### config.mk
export PLATFORM = ihp-sg13g2
export DESIGN_NAME = upower_multicycle_sequencer
export DESIGN_NICKNAME = d
export VERILOG_FILES = /design/src/rtl/upower_multicycle_sequencer.sv
export SDC_FILE = /design/constraint.sdc
export NUM_CORES = 1
export LEC_CHECK = 0
export BUFFER_PORTS_ARGS = -buffer_cell sg13g2_buf_4
export CORE_MARGIN = 22
export CORE_UTILIZATION = 55
export DETAILED_ROUTE_END_ITERATION = 10
export PLACE_DENSITY = 0.89
export SLEW_MARGIN = 10
export SYNTH_ARGS = -nofsm -noshare
export SYNTH_HDL_FRONTEND = slang
export SYNTH_SLANG_ARGS = --single-unit
### constraint.sdc
create_clock -name clk -period 1.38 [get_ports clk]
set_input_delay 0.138 -clock clk [delete_from_list [all_inputs] [get_ports clk]]
set_output_delay 0.138 -clock clk [all_outputs]
set_load 0.01 [all_outputs]
### src/rtl/upower_multicycle_sequencer.sv
// Multi-cycle Moore control sequencer for the uPOWER datapath: steps each
// instruction through FETCH/DECODE/EXECUTE/MEM/WRITEBACK and counts retirements.
module upower_multicycle_sequencer #(
    parameter int unsigned CNT_W     = 32,
    parameter logic [31:0] HALT_WORD = 32'hFFFF_FFFF
) (
    input  logic             clk,
    input  logic             rst,
    input  logic             start,
    input  logic [31:0]      instruction,
    input  logic             zero_flag,
    output logic             ir_write,
    output logic             pc_write,
    output logic             pc_src,
    output logic             RegWrite,
    output logic             MemRead,
    output logic             MemWrite,
    output logic             MemToReg,
    output logic             ALUSrc,
    output logic             RegDst,
    output logic             reg1,
    output logic             reg2,
    output logic [3:0]       ALU_OP,
    output logic [2:0]       state,
    output logic             busy,
    output logic             halted,
    output logic             illegal,
    output logic [CNT_W-1:0] retired
);

    localparam logic [2:0] S_IDLE    = 3'd0;
    localparam logic [2:0] S_FETCH   = 3'd1;
    localparam logic [2:0] S_DECODE  = 3'd2;
    localparam logic [2:0] S_EXECUTE = 3'd3;
    localparam logic [2:0] S_MEM     = 3'd4;
    localparam logic [2:0] S_WB      = 3'd5;
    localparam logic [2:0] S_HALT    = 3'd6;

    logic [2:0]       state_q, state_d;
    logic [31:0]      ir_q, ir_d;
    logic [CNT_W-1:0] retired_q, retired_d;
    logic             illegal_q, illegal_d;

    logic [5:0] opcode;
    logic [9:0] xo;
    logic       dec_valid, is_branch, is_beq, is_ld, is_std, halt_hit;
    logic       dec_regdst, dec_reg1, dec_reg2, dec_alusrc, dec_memtoreg;
    logic [3:0] dec_aluop;
    logic       in_instr, last_state;

    assign opcode = ir_q[31:26];
    assign xo     = ir_q[10:1];

    always_comb begin
        dec_valid    = 1'b0;
        is_branch    = 1'b0;
        is_beq       = 1'b0;
        is_ld        = 1'b0;
        is_std       = 1'b0;
        dec_regdst   = 1'b0;
        dec_reg1     = 1'b0;
        dec_reg2     = 1'b0;
        dec_alusrc   = 1'b0;
        dec_memtoreg = 1'b0;
        dec_aluop    = 4'b0000;
        case (opcode)
            6'd14: begin
                dec_valid = 1'b1; dec_reg1 = 1'b1; dec_alusrc = 1'b1; dec_aluop = 4'b0010;
            end
            6'd24: begin
                dec_valid = 1'b1; dec_regdst = 1'b1; dec_alusrc = 1'b1; dec_aluop = 4'b0001;
            end
            6'd28: begin
                dec_valid = 1'b1; dec_regdst = 1'b1; dec_alusrc = 1'b1; dec_aluop = 4'b0000;
            end
            6'd31: begin
                if (xo == 10'd266) begin
                    dec_valid = 1'b1; dec_reg1 = 1'b1; dec_reg2 = 1'b1; dec_aluop = 4'b0010;
                end else if (xo == 10'd28) begin
                    dec_valid = 1'b1; dec_regdst = 1'b1; dec_reg2 = 1'b1; dec_aluop = 4'b0000;
                end
            end
            6'd58: begin
                dec_valid = 1'b1; is_ld = 1'b1; dec_reg1 = 1'b1; dec_alusrc = 1'b1;
                dec_memtoreg = 1'b1; dec_aluop = 4'b0010;
            end
            6'd62: begin
                dec_valid = 1'b1; is_std = 1'b1; dec_reg1 = 1'b1; dec_alusrc = 1'b1;
                dec_aluop = 4'b0010;
            end
            6'd19, 6'd20: begin
                dec_valid = 1'b1; is_branch = 1'b1; is_beq = (opcode == 6'd19);
                dec_reg2 = 1'b1; dec_aluop = 4'b0110;
            end
            default: ;
        endcase
    end

    assign halt_hit = (ir_q == HALT_WORD) || !dec_valid;

    // Selects are live from DECODE through the final state of the path.
    assign in_instr   = (state_q >= S_DECODE) && (state_q <= S_WB);
    assign last_state = (state_q == S_WB)
                     || (state_q == S_MEM && is_std)
                     || (state_q == S_EXECUTE && is_branch);

    always_comb begin
        ir_write = (state_q == S_FETCH);
        pc_write = last_state;
        pc_src   = (state_q == S_EXECUTE) && is_branch && (is_beq ? zero_flag : !zero_flag);
        RegWrite = (state_q == S_WB);
        MemRead  = (state_q == S_MEM) && is_ld;
        MemWrite = (state_q == S_MEM) && is_std;
        MemToReg = in_instr && dec_memtoreg;
        ALUSrc   = in_instr && dec_alusrc;
        RegDst   = in_instr && dec_regdst;
        reg1     = in_instr && dec_reg1;
        reg2     = in_instr && dec_reg2;
        ALU_OP   = in_instr ? dec_aluop : 4'b0000;
        state    = state_q;
        busy     = (state_q >= S_FETCH) && (state_q <= S_WB);
        halted   = (state_q == S_HALT);
        illegal  = illegal_q;
        retired  = retired_q;
    end

    always_comb begin
        state_d   = state_q;
        ir_d      = ir_q;
        illegal_d = illegal_q;
        retired_d = last_state ? retired_q + CNT_W'(1) : retired_q;
        case (state_q)
            S_IDLE:    if (start) state_d = S_FETCH;
            S_FETCH: begin
                ir_d    = instruction;
                state_d = S_DECODE;
            end
            S_DECODE: begin
                if (halt_hit) begin
                    state_d   = S_HALT;
                    illegal_d = (ir_q != HALT_WORD);
                end else begin
                    state_d = S_EXECUTE;
                end
            end
            S_EXECUTE: begin
                if (is_branch)           state_d = S_FETCH;
                else if (is_ld || is_std) state_d = S_MEM;
                else                     state_d = S_WB;
            end
            S_MEM:     state_d = is_std ? S_FETCH : S_WB;
            S_WB:      state_d = S_FETCH;
            S_HALT:    state_d = S_HALT;
            default:   state_d = S_IDLE;
        endcase
    end

    always_ff @(posedge clk) begin
        if (!rst) begin
            state_q   <= S_IDLE;
            ir_q      <= '0;
            retired_q <= '0;
            illegal_q <= 1'b0;
        end else begin
            state_q   <= state_d;
            ir_q      <= ir_d;
            retired_q <= retired_d;
            illegal_q <= illegal_d;
        end
    end

endmodule

### ihp-sg13g2_excerpts/config.mk
# Excerpt of ihp-sg13g2/config.mk
# A value set with ?= is a default, which the design's own settings replace.
export DONT_USE_CELLS += \
sg13g2_lgcp_1 \
sg13g2_sighold \
sg13g2_slgcp_1 \
sg13g2_dfrbp_2
export IO_PLACER_V ?= Metal2
export IO_PLACER_H ?= Metal3
export CORE_MARGIN ?= 17.5
export PLACE_DENSITY ?= 0.65
export MIN_ROUTING_LAYER    ?= Metal2
export MAX_ROUTING_LAYER    ?= Metal5
### ihp-sg13g2_excerpts/tech.lef
# Excerpt of ihp-sg13g2/lef/sg13g2_tech.lef
LAYER Metal2
  TYPE ROUTING ;
  DIRECTION VERTICAL ;
  PITCH 0.48 ;
  WIDTH 0.20 ;
END Metal2
LAYER Metal3
  TYPE ROUTING ;
  DIRECTION HORIZONTAL ;
  PITCH 0.42 ;
  WIDTH 0.20 ;
END Metal3
LAYER Metal4
  TYPE ROUTING ;
  DIRECTION VERTICAL ;
  PITCH 0.48 ;
  WIDTH 0.20 ;
END Metal4
LAYER Metal5
  TYPE ROUTING ;
  DIRECTION HORIZONTAL ;
  PITCH 0.42 ;
  WIDTH 0.20 ;
END Metal5
# Excerpt of ihp-sg13g2/lef/sg13g2_stdcell.lef
SITE CoreSite
  CLASS CORE ;
  SIZE 0.48 BY 3.78 ;
END CoreSite
### ihp-sg13g2_excerpts/setRC.tcl
# Excerpt of ihp-sg13g2/setRC.tcl
# Resistance in kohm and capacitance in pF, per um of wire. Final timing uses extracted values instead.
set_layer_rc -layer Metal2 -resistance 2.53519E-03 -capacitance 1.69121E-04
set_layer_rc -layer Metal3 -resistance 1.54329E-03 -capacitance 1.82832E-04
set_layer_rc -layer Metal4 -resistance 6.31424E-04 -capacitance 1.66454E-04
set_layer_rc -layer Metal5 -resistance 6.84051E-04 -capacitance 8.57431E-05
set_wire_rc -signal -resistance 2.07259E-03 -capacitance 1.73072E-04
set_wire_rc -clock -resistance 2.48603E-03 -capacitance 1.44812E-04
### ihp-sg13g2_excerpts/cells.lib
/* Parts of the Liberty data used for synthesis and timing (excerpt, values as in the source).
   Cells: for some kinds of gate, the type with the most instances after synthesis of run 1. Some
   cells of the worst setup path after layout of run 1 are included. Some of that path's arcs have
   their delay table, in full. Further tables are examples, with their first few index points only.
   Everything else is left out. */
/* ihp-sg13g2/lib/sg13g2_stdcell_typ_1p20V_25C.lib */
library (sg13g2_stdcell_typ_1p20V_25C) {
  delay_model : table_lookup;
  capacitive_load_unit (1,pf);
  leakage_power_unit : "1pW";
  time_unit : "1ns";
  voltage_unit : "1V";
  input_threshold_pct_fall : 50;
  input_threshold_pct_rise : 50;
  nom_temperature : 25;
  nom_voltage : 1.2;
  output_threshold_pct_fall : 50;
  output_threshold_pct_rise : 50;
  slew_lower_threshold_pct_fall : 20;
  slew_lower_threshold_pct_rise : 20;
  slew_upper_threshold_pct_fall : 80;
  slew_upper_threshold_pct_rise : 80;
  operating_conditions (sg13g2_stdcell_typ_1p20V_25C) {
    process : 1;
    temperature : 25;
    voltage : 1.2;
  }
  lu_table_template (TIMING_DELAY_7x7ds1) {
    variable_1 : input_net_transition;
    variable_2 : total_output_net_capacitance;
  }
  power_lut_template (passive_POWER_7x1ds1) {
    variable_1 : input_transition_time;
  }
  cell (sg13g2_a21oi_2) {
    area : 14.5152;
    pin (Y) {
      direction : "output";
      function : "!((A1*A2)+B1)";
      timing () {
        related_pin : "A1";
        timing_sense : negative_unate;
        timing_type : combinational;
        cell_rise (TIMING_DELAY_7x7ds1) {
          index_1 ("0.0186, 0.0966, 0.174, 0.3294, 0.6408, 1.263, 2.5074");
          index_2 ("0.001, 0.0468, 0.078, 0.1296, 0.216, 0.36, 0.6");
          values ( \
            "0.0426892, 0.17852, 0.269002, 0.418546, 0.668609, 1.08553, 1.78121", \
            "0.0672979, 0.210893, 0.301835, 0.45173, 0.702437, 1.11971, 1.81559", \
            "0.0802396, 0.238021, 0.330107, 0.480263, 0.7311, 1.14825, 1.84389", \
            "0.0951889, 0.285704, 0.384, 0.537452, 0.789222, 1.20678, 1.90207", \
            "0.110399, 0.361723, 0.476112, 0.64425, 0.905577, 1.32634, 2.02224", \
            "0.124845, 0.46811, 0.612654, 0.813549, 1.10723, 1.55231, 2.25791", \
            "0.1438, 0.608124, 0.804323, 1.06648, 1.4228, 1.93615, 2.69882" \
          );
        }
      }
    }
    pin (A1) {
      direction : "input";
      capacitance : 0.00581304;
      rise_capacitance : 0.00575811;
      fall_capacitance : 0.00586796;
    }
    pin (A2) {
      direction : "input";
      capacitance : 0.00608028;
      rise_capacitance : 0.00617136;
      fall_capacitance : 0.0059892;
    }
    pin (B1) {
      direction : "input";
      capacitance : 0.00564011;
      rise_capacitance : 0.00578165;
      fall_capacitance : 0.00549856;
    }
  }
  cell (sg13g2_and2_1) {
    area : 9.072;
    cell_leakage_power : 137.61;
    pin (X) {
      direction : "output";
      function : "(A*B)";
    }
    pin (A) {
      direction : "input";
      capacitance : 0.00254256;
      rise_capacitance : 0.00254437;
      fall_capacitance : 0.00254074;
    }
    pin (B) {
      direction : "input";
      capacitance : 0.00253612;
      rise_capacitance : 0.0025895;
      fall_capacitance : 0.00248274;
    }
  }
  cell (sg13g2_dfrbpq_1) {
    area : 48.9888;
    cell_leakage_power : 510.516;
    pin (Q) {
      direction : "output";
      function : "IQ";
    }
    pin (CLK) {
      direction : "input";
      capacitance : 0.00276968;
      rise_capacitance : 0.00296935;
      fall_capacitance : 0.00253673;
      internal_power () {
        rise_power (passive_POWER_7x1ds1) {
          index_1 ("0.0186, 0.0966");
          values ( \
            "0.0110468, 0.0106605" \
          );
        }
      }
    }
    pin (D) {
      direction : "input";
      capacitance : 0.00141962;
      rise_capacitance : 0.00140953;
      fall_capacitance : 0.00142972;
    }
    pin (RESET_B) {
      direction : "input";
      capacitance : 0.00508666;
      rise_capacitance : 0.00509659;
      fall_capacitance : 0.00507838;
    }
    ff (IQ,IQN) {
      clear : "RESET_B'";
      clocked_on : "CLK";
      next_state : "D";
    }
  }
  cell (sg13g2_mux2_1) {
    area : 18.144;
    cell_leakage_power : 246.339;
    pin (X) {
      direction : "output";
      function : "(!S*A0)+(S*A1)";
    }
    pin (A0) {
      direction : "input";
      capacitance : 0.00278055;
      rise_capacitance : 0.00282301;
      fall_capacitance : 0.00273808;
    }
    pin (A1) {
      direction : "input";
      capacitance : 0.00288461;
      rise_capacitance : 0.0029269;
      fall_capacitance : 0.00284232;
    }
    pin (S) {
      direction : "input";
      capacitance : 0.00505031;
      rise_capacitance : 0.00509659;
      fall_capacitance : 0.00500403;
    }
  }
  cell (sg13g2_nor2_1) {
    area : 7.2576;
    cell_leakage_power : 82.9235;
    pin (Y) {
      direction : "output";
      function : "!(A+B)";
    }
    pin (A) {
      direction : "input";
      capacitance : 0.00304068;
      rise_capacitance : 0.00301218;
      fall_capacitance : 0.00306918;
    }
    pin (B) {
      direction : "input";
      capacitance : 0.00291906;
      rise_capacitance : 0.00299277;
      fall_capacitance : 0.00284534;
    }
  }
  cell (sg13g2_nor3_2) {
    area : 16.3296;
    pin (Y) {
      direction : "output";
      function : "!(A+B+C)";
      timing () {
        related_pin : "C";
        timing_sense : negative_unate;
        timing_type : combinational;
        cell_rise (TIMING_DELAY_7x7ds1) {
          index_1 ("0.0186, 0.0966, 0.174, 0.3294, 0.6408, 1.263, 2.5074");
          index_2 ("0.001, 0.0468, 0.078, 0.1296, 0.216, 0.36, 0.6");
          values ( \
            "0.0462979, 0.253526, 0.390759, 0.617562, 0.997037, 1.62928, 2.68308", \
            "0.0695274, 0.282839, 0.420789, 0.648393, 1.02916, 1.66096, 2.71514", \
            "0.0837911, 0.313448, 0.451341, 0.678827, 1.05892, 1.69223, 2.74592", \
            "0.103388, 0.372808, 0.514885, 0.74282, 1.1224, 1.75539, 2.80949", \
            "0.131708, 0.469908, 0.631673, 0.872589, 1.25616, 1.88833, 2.94145", \
            "0.171893, 0.606864, 0.806901, 1.08925, 1.50625, 2.1514, 3.20189", \
            "0.229713, 0.794729, 1.05377, 1.40776, 1.91268, 2.63493, 3.73142" \
          );
        }
      }
    }
    pin (A) {
      direction : "input";
      capacitance : 0.00575969;
      rise_capacitance : 0.00569391;
      fall_capacitance : 0.00582547;
    }
    pin (B) {
      direction : "input";
      capacitance : 0.0057518;
      rise_capacitance : 0.00575015;
      fall_capacitance : 0.00575344;
    }
    pin (C) {
      direction : "input";
      capacitance : 0.00557185;
      rise_capacitance : 0.00574315;
      fall_capacitance : 0.00540054;
    }
  }
  cell (sg13g2_xnor2_1) {
    area : 14.5152;
    cell_leakage_power : 194.767;
    pin (Y) {
      direction : "output";
      function : "!(A^B)";
    }
    pin (A) {
      direction : "input";
      capacitance : 0.00562179;
      rise_capacitance : 0.00565498;
      fall_capacitance : 0.0055886;
    }
    pin (B) {
      direction : "input";
      capacitance : 0.00508831;
      rise_capacitance : 0.00510961;
      fall_capacitance : 0.00506701;
    }
  }
}
Word-level counts from Yosys, hierarchy flattened
Index checks and enable logic that the tools add are counted.
Widths: inputs -> output; s select.

storage, ports and cells
  bits in registers = 68
  input bits = 36
  output and inout port bits = 53
  word-level logic and storage cells = 74

operators by class
  $add $sub $neg = 1
  magnitude comparators = 3
  equality and inequality tests = 19
  muxes and demuxes = 23
  reductions and logical operators = 24

operator list
  operator               count
  $add 32x1->32 const B  1
  $eq 32x32->1 const B   1
  $ne 32x32->1 const B   1
  $eq 6x5->1 const B     5
  $pmux 3 s7             1
  $eq 6x6->1 const B     2
  $mux 3                 4
  $pmux 3 s4             1
  $logic_and 1x1->1      11
  $mux 1                 11
  $eq 10x5->1 const B    1
  $eq 10x9->1 const B    1
  $eq 3x3->1 const B     3
  $pmux 1 s2             4
  $reduce_or 7->1        1
  $eq 3x2->1 const B     2
  $eq 6x4->1 const B     1
  $reduce_or 5->1        1
  $logic_or 1x1->1       4
  $mux 4                 1
  $reduce_or 2->1        2
  $eq 3x1->1 const B     1
  $ge 3x1->1 const B     1
  $ge 3x2->1 const B     1
  other kinds (7)        8

Longest topological paths before layout
Gate-level depths: netlist of run 1.

  word-level depth = 8
  gate-level depth with buffers = 9
  depth with buffers taken out = 6

Least setup slack after synthesis of run 1
No wires, ideal clock.

  kind = register to register
  from = register retired_q[4] (netlist: retired[4])
  to = register retired_q[22] (netlist: retired[22])
  library setup time = 0.124 ns
  data arrival time = 1.179 ns
  required time = 1.256 ns
  slack = 0.077 ns
  stages on the path, launching flop included = 8
  buffers on the path = 1
  period minus slack after synthesis = 1.303 ns
  path through = dfrbpq_1 nand4_1 or3_2 or2_1 buf_4 nor4_2 xnor2_1 nor2_1

on the way
  word-level cells in the longest chain between the ends = 1

ends and longest elaborated chain
  element                   line  text
  start: declaration        41    logic [CNT_W-1:0] retired_q, retired_d;
  start signal: assignment  167   retired_q <= retired_d;
  $add 32x1->32             131   retired_d = last_state ? retired_q + CNT_W'(1) : retired_q;

Every way passes these cells.
A chain may end at the register's enable or synchronous reset.

Worst setup path after layout of run 1
  from = register ir_q[28]
  to = output RegDst

on the way
  word-level cells in the longest chain between the ends = 4
  elaborated cells on any way between the ends = 6
  those cells by class = 3 x eq/ne; 1 x mux; 2 x reduce/logical

ends and longest elaborated chain
  element                    line  text
  start: declaration         40    logic [31:0] ir_q, ir_d;
  start signal: assignment   166   ir_q <= ir_d;
  $eq 6x5->1                 66    case (opcode)
  $reduce_or 2->1 (no line)  -
  $pmux 1 s2 (*)             66
  $logic_and 1x1->1 (*)      116   RegDst = in_instr && dec_regdst;
  end: declaration           20    output logic RegDst,

Mark *: on every way between the ends. The rest lies on a longest branch, timed or not.

Use of the excerpt's cells after synthesis of run 1
instances and area
  cell type                      count  area of all instances (µm²)
  dfrbpq_1                       68     3331.2
  nor2_1                         47     341.1
  and2_1                         42     381.0
  mux2_1                         35     635.0
  xnor2_1                        28     406.4
  nor3_2                         1      16.3
  types not in the excerpt (28)  164    1622.0
  all cells                      385    6733.1

Worst setup path after layout of run 1, arc by arc
Loads are pin plus wire capacitance. Wire resistance can move a delay away from a plain table lookup.

launch
  kind = register to output
  clock arrival at the launching flip-flop = 0.3334 ns

arc by arc
  cell type  arc       edges         wire delay to the input (ns)  input transition (ns)  load (pF)  arc delay (ns)  arrival at the output (ns)
  dfrbpq_2   CLK -> Q  rise -> rise  0.0000                        0.0331                 0.0341     0.2260          0.5594
  buf_8      A -> X    rise -> rise  0.0005                        0.0798                 0.0263     0.0954          0.6554
  nand4_1    D -> Y    rise -> fall  0.0005                        0.0287                 0.0046     0.1149          0.7708
  buf_2      A -> X    fall -> fall  0.0000                        0.0897                 0.0238     0.1249          0.8957
  nor3_2     C -> Y    fall -> rise  0.0007                        0.0496                 0.0176     0.1315          1.0279
  nand3_1    B -> Y    rise -> fall  0.0002                        0.1444                 0.0138     0.1768          1.2050
  a21oi_2    A1 -> Y   fall -> rise  0.0003                        0.1430                 0.0068     0.0941          1.2994
  buf_4      A -> X    rise -> rise  0.0001                        0.0572                 0.0140     0.1021          1.4016

end of the path
  data arrival time = 1.4018 ns
  required time = 1.2420 ns
  slack = -0.1598 ns

==> impl_metrics.yaml, run 1 <==
finish:
  post-route-util_pct: 80.31
  n_antenna_cell: 0
  finalNetCount: 661
  area_growth_pct: 44.35
  drive_gt1_share_pct: 26.30
  instances_no_fill: 635
  fin_area_sq_um: 9720
status:
  violations: "fanout limit, setup timing"
  status: "finished with violations"
routing:
  dr.pass1.iters: 4
  final_antenna_net_count: 0
  routed_wl_mm: 16.54
  drc: 0
  wire_per_inst_microns: 26.05
  drt_iter0_markers: 255
  vias_per_cell: 5.532
  vias: 3513
pwr:
  p_total_mw: 5.733
  seq_power_share_pct: 53.6
  power_switching_mw: 1.199
  power_frac_clock_pct: 25.7
  vdd_drop_max_mv: 5.702
  pwr_density_cell_nw_per_um2: 589.8
  p_int_mw: 4.534
  p_leak_nw: 224.3
  switching_share_pct: 20.91
  p_comb_share_pct: 20.7
worst_setup_path:
  crit_arrival_ns: 1.40
  crit_fanout: 6
  timing.rr.end: "retired[25]"
  worstRegToRegCells: 10
  r2r-start: "ir_q[27]"
  crit_type: "reg2out"
  rrSetupSlack_ns: -0.08
  end_kind: "output port"
  cp_data_required_time_ns: 1.24
  crit_path_start_kind: "flip-flop"
synthesis:
  synth.yosys.seq_area_share_pct: 49.48
  synthTopCellsByCount: "dfrbpq_1 (68), nor2_1 (47), and2_1 (42)"
  synthDistinctLibCells: 34
  synth.cell_area_sq_um: 6733
  synth_area_leaders: "dfrbpq_1 (49%), mux2_1 (9.4%), xnor2_1 (6.0%), and2_1 (5.7%), nor2_1 (5.1%)"
  synth_ff_type: "dfrbpq_1"
  synth_top_area_share_pct: 49.48
  synth_area_per_cell_sq_um: 17.49
  yosys_warnings: 1
  synth_top_area_cell: "dfrbpq_1"
  synth.most_common_cell: "dfrbpq_1"
  syn_inst: 385
  synth_seq_cells: 68
sta:
  drv_fanout: 1
  fin_setup_tns_ns: -1.445
  tightest_slew_ns: 0.2372
  rsz0062_at_grt: "true"
  slew_headroom_pct: 90.54
  drv_slew: 0
  setup_violations: 26
  hold_violations: 0
  period_share_pct: 111.6
  holdWs_ns: 0.06103
  fmax_ghz: 0.6494
  fin_crit_ns: 1.540
  setup_ws_ns: -0.1598
  clock_skew_ns: 0.004892
clock_tree:
  htreeDepth: 4
  cts-root-buf: "buf_4"
  path_clk_slew_ns: 0.04
  clk_path_buf_depth: 2
  numCtsBuffers: 17
  clk_latency_ns: 0.34
  cts_tree: "built"
  cts_sinks: 68
global_routing:
  grt_pass1_vias: 3417
  grt_pass1_wl_mm: 23.22
  antenna_found_initial: 0
  grt_max_degree: 17
  overflow: 0
  track_usage_pct: 8.731
flow_run:
  drv_cap: 0
die:
  num_io_pins: 89
  start_util_pct: 55.64
  die_x_microns: 154.6
  coreArea_sq_um: 12100
  taps: 0
  die-area_sq_um: 23920
  die_h_microns: 154.6
  num_rows: 29
place:
  portBuffers: 87
  place_area_sq_um: 8753
  hpwl_mm: 11.48
  place_congestion: 0.5436
  pre_cts_ws_ns: 0.007522
  place_inst: 577
min_path:
  min_path_cells: 3
  hold_end: "ir_q[31]"
  holdCritPathClass: "in2reg"
  min_from: "instruction[31]"
critical path: stages, from the launching register on:
cell and delay, ns:
dfrbpq_2 0.23, buf_8 0.10, nand4_1 0.11, buf_2 0.12, nor3_2 0.13, nand3_1 0.18, a21oi_2 0.09, buf_4 0.10
cell families (layout without fill, tap and decap cells):
family / Yosys count / after routing / synth area share (%)
muxes: 35 / 35 / 9.432
other: 2 / 69 / 0.2156
AOI/OAI and AO/OA: 18 / 18 / 2.693
buffers and inverters: 41 / 224 / 4.635
and+or+nand+nor: 192 / 192 / 27.30
xor gates and xnor gates: 29 / 29 / 6.252
DFF: 68 / 68 / 49.48
sequential cells by signal, indices dropped and copies added (netlist names):
name / count
state: 3
retired: 32
ir_q: 32
illegal: 1
cells in the final DEF (no fill, tap or decap), types with 4 or more instances in the layout:
master    netlist  layout
tiehi           1      68
nor4_2          8      15
inv_1          20      31
xnor2_1        28      28
o21ai_1         4       4
nor2_1         47      45
dfrbpq_1       68      62
dfrbpq_2        0       6
nand3b_1        5       5
nand2_1        16      15
nand3_1         8       8
nand4_1        17      17
nor3_2          1       4
buf_1          13      64
nor4_1         15       8
buf_4           4      91
buf_2           3      12
nor3_1         15      12
buf_8           1      24
mux2_1         35      35
and2_1         42      40
a21oi_1         8       5
what timing repair did:
item / in CTS / in global routing
hold buffers: 1 / 0
setup endpoints to repair: 14 / 31
setup buffers: 13 / 18
resized for setup: 18 / 31
endpoints found under the hold margin: 3 / 0
pin swaps: 16 / 17
cloned: 0 / 0
cell type report:
class                           instances  area (sq um)
Timing Repair Buffer                  175          2085
Inverter                               20         110.7
Sequential cell                        68          3342
Clock buffer                           17         391.9
Clock inverter                         12         65.32
Tie cell                               69         500.8
Multi-Input combinational cell        274          3224
Fill cell                             480          2382
worst max-delay path by stage:
stage	from	to	slack [ns]	depth (start not counted)
final	ir_q[28]	RegDst	-0.16	7
after global routing	ir_q[27]	ALUSrc	-0.25	6
after CTS	ir_q[26]	RegDst	-0.08	7
after detailed placement	retired[9]	retired[31]	0.008	6
after global placement	ir_q[28]	illegal	0.03	6
after floorplan	retired[4]	retired[22]	0.08	7
power groups by stage:
stage / Sequential [mW] / Combinational, mW / Clock [mW]
2_1_floorplan: 3.07 / 0.689 / 0
3_3_place_gp: 3.08 / 0.969 / 0
3_5_place_dp: 3.08 / 0.997 / 0
4_1_cts: 3.06 / 1.07 / 1.49
5_1_grt: 3.09 / 1.27 / 1.58
6_report: 3.07 / 1.19 / 1.47
routing by layer:
metal | wire length [microns] | vias to the layer above | GRT usage [%] | share of wire, %
Metal4 | 1287 | 4 | 0.09671 | 7.8
Metal2 | 8975 | 1545 | 24.53 | 54
Metal3 | 6261 | 174 | 11.91 | 38
Metal5 | 16 | - | 0 | 0.097
Metal1 | - | 1790 | - | -
No activity file was read; power rests on OpenSTA's default activity.
==> run 2: changes to the inputs <==
--- a/config.mk
+++ b/config.mk
@@ -6,7 +6,8 @@
 export NUM_CORES = 1
 export LEC_CHECK = 0
+export ABC_AREA = 1
 export BUFFER_PORTS_ARGS = -buffer_cell sg13g2_buf_4
 export CORE_MARGIN = 22
-export CORE_UTILIZATION = 55
+export CORE_UTILIZATION = 54
 export DETAILED_ROUTE_END_ITERATION = 10
 export PLACE_DENSITY = 0.89
==> constraint.sdc (replaced) <==
create_clock -name clk -period 1.38 [get_ports clk]
set_input_delay 0.138 -clock clk [delete_from_list [all_inputs] [get_ports clk]]
set_output_delay 0.138 -clock clk [all_outputs]
set_load 0.005 [all_outputs]
==> impl_metrics.yaml, run 2 <==
sta:
  tightest_slew_ns: 0.2990
  slew_headroom_pct: 88.08
  fmax_ghz: 0.5111
  fin_crit_ns: 1.956
  clock_skew_ns: 0.009530
  period_share_pct: 141.8
  setup_violations: 42
  fin_setup_tns_ns: -10.51
  setup_ws_ns: -0.5765
  drv_slew: 0
  rsz0062_at_grt: "true"
  hold_violations: 0
  drv_fanout: 1
synthesis:
  synthTopCellsByCount: "dfrbpq_1 (68), inv_1 (63), nor2_1 (46)"
  syn_inst: 404
  yosys_warnings: 1
  synth_seq_cells: 68
  synth_area_per_cell_sq_um: 15.11
  synthDistinctLibCells: 25
  synth.yosys.seq_area_share_pct: 54.56
  synth_ff_type: "dfrbpq_1"
  synth.cell_area_sq_um: 6105
  synth_top_area_share_pct: 54.56
  synth_top_area_cell: "dfrbpq_1"
  synth.most_common_cell: "dfrbpq_1"
  synth_area_leaders: "dfrbpq_1 (55%), a21oi_1 (6.2%), inv_1 (5.6%), nor2_1 (5.5%), o21ai_1 (5.2%)"
routing:
  final_antenna_net_count: 0
  wire_per_inst_microns: 31.99
  vias_per_cell: 6.274
  drc: 0
  vias: 4555
  dr.pass1.iters: 4
  routed_wl_mm: 23.23
  drt_iter0_markers: 504
worst_setup_path:
  cp_data_required_time_ns: 1.58
  worst_path_most_repeated_cell: "nand3_1"
  r2r-start: "ir_q[31]"
  crit_arrival_ns: 2.15
  rrSetupSlack_ns: -0.58
  crit_path_start_kind: "flip-flop"
  worstRegToRegCells: 12
  end_kind: "flip-flop"
  cp_cell_sequence: "nand2_2, nor3_2, nand3_1, nand3_1, nand4_1, nor3_2, nand3_1, buf_2, nor3_2, buf_8, nand3_1, a21oi_1"
  worst_path_max_delay_cell: "dfrbpq_2"
  cp_slowest_stage_delay_ns: 0.23
  crit_fanout: 8
  crit_type: "reg2reg"
  timing.rr.end: "retired[23]"
status:
  violations: "fanout limit, setup timing"
  status: "finished with violations"
min_path:
  hold_end: "ir_q[12]"
  min_from: "instruction[12]"
  holdCritPathClass: "in2reg"
  min_path_cells: 3
global_routing:
  antenna_found_initial: 0
  grt_pass1_wl_mm: 29.89
  grt_max_degree: 17
  overflow: 0
  track_usage_pct: 12.33
  grt_pass1_vias: 4117
finish:
  multiInputGateArea_sq_um: 2553
  post-route-util_pct: 92.76
  finalNetCount: 749
  regArea_sq_um: 3348
  n_antenna_cell: 0
  fin_area_sq_um: 10040
  instances_no_fill: 726
  fillerInstances: 256
  drive_gt1_share_pct: 30.85
  layout_common_cells: "buf_1 (101), buf_4 (84), tiehi (68), inv_1 (63), dfrbpq_1 (59)"
  final_common_cell: "buf_1"
  area_growth_pct: 64.49
pwr:
  p_leak_nw: 158.2
  p_comb_share_pct: 24.9
  pwr_density_cell_nw_per_um2: 689.0
  switching_share_pct: 28.06
  power_frac_clock_pct: 22.8
  vdd_drop_max_mv: 7.506
  seq_power_share_pct: 52.3
  p_int_mw: 4.978
  power_switching_mw: 1.942
place:
  pre_cts_ws_ns: -0.2708
  place_congestion: 0.5623
  hpwl_mm: 11.48
  place_area_sq_um: 8390
  portBuffers: 87
  place_inst: 628
clock_tree:
  clk_path_buf_depth: 2
  clk_latency_ns: 0.34
  cts_sinks: 68
  numCtsBuffers: 17
  cts_tree: "built"
  path_clk_slew_ns: 0.04
  cts-root-buf: "buf_4"
  htreeDepth: 4
die:
  die_x_microns: 150.3
  coreArea_sq_um: 10830
  taps: 0
  die-area_sq_um: 22600
  die_h_microns: 150.3
  start_util_pct: 56.39
  num_rows: 27
  num_io_pins: 89
flow_run:
  drv_cap: 0
==> run 2: timing repair <==
action,CTS,global route
endpoints found under the setup margin,27,66
gates resized for setup,20,88
setup buffers,51,26
endpoints found under the hold margin,23,1
pin swaps,12,18
hold buffers,23,1
==> run 2: layer usage <==
metal,wire length (microns),GRT usage (%),part of all wire [%],up-vias
Metal1,-,-,-,1948
Metal5,72,0,0.31,-
Metal3,8323,15.54,36,425
Metal4,3382,3.247,15,14
Metal2,11450,33.23,49,2168
==> run 2: power by group through the flow <==
| stage | Combinational (mW) | Sequential, mW | Clock, mW |
|---|---|---|---|
| 2_1_floorplan | 0.641 | 3.55 | 0 |
| 3_3_place_gp | 1.16 | 3.56 | 0 |
| 3_5_place_dp | 1.22 | 3.58 | 0 |
| 4_1_cts | 1.38 | 3.56 | 1.52 |
| 5_1_grt | 1.83 | 3.64 | 1.67 |
| 6_report | 1.73 | 3.62 | 1.58 |
==> run 2: worst max path at each step <==
| stage | cells past startpoint | slack, ns | startpoint | end |
|---|---|---|---|---|
| final | 12 | -0.58 | ir_q[31] | retired[23] |
| after global routing | 12 | -0.69 | ir_q[31] | retired[23] |
| after global placement | 11 | -0.09 | ir_q[31] | retired[22] |
| after floorplan | 11 | -0.24 | state[2] | retired[22] |
| after detailed placement | 11 | -0.27 | ir_q[31] | retired[24] |
| after CTS | 13 | -0.24 | ir_q[26] | retired[23] |
==> run 2: final cells by class <==
type | count | share of cell area (%)
Clock buffer | 20 | 4.119
Timing Repair Buffer | 237 | 27.32
Inverter | 67 | 4.173
Sequential cell | 68 | 33.33
Tie cell | 69 | 4.986
Multi-Input combinational cell | 253 | 25.42
Clock inverter | 12 | 0.6504
==> run 2: cell families (layout without fill, tap and decap cells) <==
kind of cell,Yosys count,in the layout,share of synthesized area [%]
buf+inv,81,336,7.875
xor+xnor,1,1,0.2377
other cells,2,69,0.2377
simple gates,173,173,25.17
compound gates,79,79,11.92
flops,68,68,54.56
==> run 2: stage by stage <==
stage | power, mW | hold slack, ns
final | 6.920 | 0.01150
after global routing | 7.142 | -0.001094
after CTS | 6.463 | 0.0002703
after detailed placement | 4.805 | 0.2917
after global placement | 4.720 | 0.2839
after floorplan | 4.188 | 0.2374
==> run 2: worst max-delay path, delay by kind of cell (launching register included) <==
family,cells,cell delay (ns)
buffers and inverters,2,0.25
AO/OA/AOI/OAI,1,0.15
flip-flops,1,0.23
AND/OR/NAND/NOR,9,1.18
==> run 3: changes to the inputs <==
ABC_AREA = default   (was 1)
CORE_UTILIZATION = 55   (was 54)
==> impl_metrics.yaml, run 3 (same netlist as run 1, synthesis figures left out) <==
status:
  status: "finished with violations"
  violations: "fanout limit, setup timing"
global_routing:
  grtUsagemetal2_pct: 24.49
  grt_pass1_wl_mm: 23.77
  grt_max_degree: 17
  overflow: 0
  antenna_found_initial: 0
  track_usage_pct: 8.995
  top_usage_layer: "Metal2"
  gr-usage-metal3_pct: 12.47
  metal4_usage_pct: 0.6190
  grt_pass1_vias: 3418
finish:
  layout_common_cells: "buf_4 (92), tiehi (68), buf_1 (68), dfrbpq_1 (61), nor2_1 (44)"
  n_antenna_cell: 0
  post-route-util_pct: 84.12
  drive_gt1_share_pct: 29.43
  finalNetCount: 675
  area_growth_pct: 51.20
  final_common_cell: "buf_4"
  instances_no_fill: 649
sta:
  hold_violations: 0
  clock_skew_ns: 0.003811
  rsz0062_at_grt: "true"
  drv_fanout: 1
  drv_slew: 0
  fmax_ghz: 0.6577
  slew_headroom_pct: 89.43
  setup_violations: 36
  tightest_slew_ns: 0.2650
  period_share_pct: 110.2
  fin_crit_ns: 1.521
  setup_ws_ns: -0.1405
  holdWs_ns: 0.05943
clock_tree:
  numCtsBuffers: 17
  path_clk_slew_ns: 0.03
  clk_latency_ns: 0.34
  cts-root-buf: "buf_4"
  cts_tree: "built"
  htreeDepth: 4
  clk_path_buf_depth: 2
  cts_sinks: 68
place:
  place_congestion: 0.5382
  portBuffers: 87
  place_inst: 579
  pre_cts_ws_ns: -0.06914
  hpwl_mm: 11.56
worst_setup_path:
  timing.rr.end: "retired[25]"
  rrSetupSlack_ns: -0.09
  cp_data_required_time_ns: 1.24
  crit_path_start_kind: "flip-flop"
  crit_arrival_ns: 1.38
  worstRegToRegCells: 10
  crit_end: "reg2"
  crit_start: "ir_q[30]"
  end_kind: "output port"
  r2r-start: "ir_q[26]"
  crit_fanout: 3
  crit_type: "reg2out"
pwr:
  p_total_mw: 5.791
  power_switching_mw: 1.210
  p_leak_nw: 217.6
  pwr_density_cell_nw_per_um2: 568.8
  p_comb_share_pct: 21.5
  seq_power_share_pct: 52.9
  power_frac_clock_pct: 25.5
  p_int_mw: 4.580
  switching_share_pct: 20.90
  vdd_drop_max_mv: 5.948
die:
  die_x_microns: 154.6
  taps: 0
  coreArea_sq_um: 12100
  num_io_pins: 89
  die_h_microns: 154.6
  num_rows: 29
  die-area_sq_um: 23920
  start_util_pct: 55.64
routing:
  routed_wl_mm: 17.97
  vias_per_cell: 5.834
  vias: 3786
  drc: 0
  drt_iter0_markers: 366
  dr.pass1.iters: 5
  final_antenna_net_count: 0
  wire_per_inst_microns: 27.69
min_path:
  holdCritPathClass: "in2reg"
flow_run:
  drv_cap: 0
-- run 3: worst min path at each step --
stage	cells after the start	slack (ns)	start	end
6_report	3	0.06	instruction[29]	ir_q[29]
5_1_grt	3	0.03	instruction[29]	ir_q[29]
4_1_cts	3	0.05	instruction[29]	ir_q[29]
3_5_place_dp	2	0.33	rst	ir_q[11]
3_3_place_gp	2	0.32	retired[30]	retired[31]
2_1_floorplan	0	0.30	illegal	illegal
-- run 3: metrics by stage --
stage          instance area [sq um]  setup TNS (ns)
3_3_place_gp                    8776               0
3_5_place_dp                    8776         -0.1037
2_1_floorplan                   7220               0
5_1_grt                        10180          -5.199
4_1_cts                         9547         -0.1971
6_report                       10180          -1.997
-- run 3: cell type report --
type                            instances  area, sq um
Timing Repair Buffer                  189         2406
Clock inverter                         12        65.32
Fill cell                             375         1921
Multi-Input combinational cell        274         3351
Inverter                               20        121.6
Sequential cell                        68         3344
Clock buffer                           17        391.9
Tie cell                               69        500.8
-- run 3: metal layers --
metal,vias to the layer above,wire [microns]
Metal5,-,19
Metal3,251,6856
Metal4,8,1713
Metal2,1705,9384
Metal1,1822,-
-- run 3: power groups by stage --
| stage | sequential, mW | clock (mW) | combinational, mW |
|---|---|---|---|
| after floorplan | 3.06 | 0 | 0.682 |
| after global placement | 3.07 | 0 | 0.973 |
| after detailed placement | 3.08 | 0 | 1.00 |
| after CTS | 3.06 | 1.49 | 1.09 |
| after global routing | 3.08 | 1.58 | 1.32 |
| final | 3.06 | 1.48 | 1.25 |
-- run 3: timing repair --
item	in CTS	in global routing
endpoints found under the hold margin	2	0
setup endpoints to repair	17	37
resized for setup	22	63
pin swaps	13	44
setup buffers	20	22
hold buffers	1	0
-- run 3: worst max-delay path, cell delays in order (launching register included) --
cell,delay (ns)
dfrbpq_1,0.21
nand2b_1,0.09
buf_2,0.10
buf_1,0.08
nor2_1,0.12
and2_1,0.17
nor2_1,0.07
nor2_1,0.09
buf_4,0.11
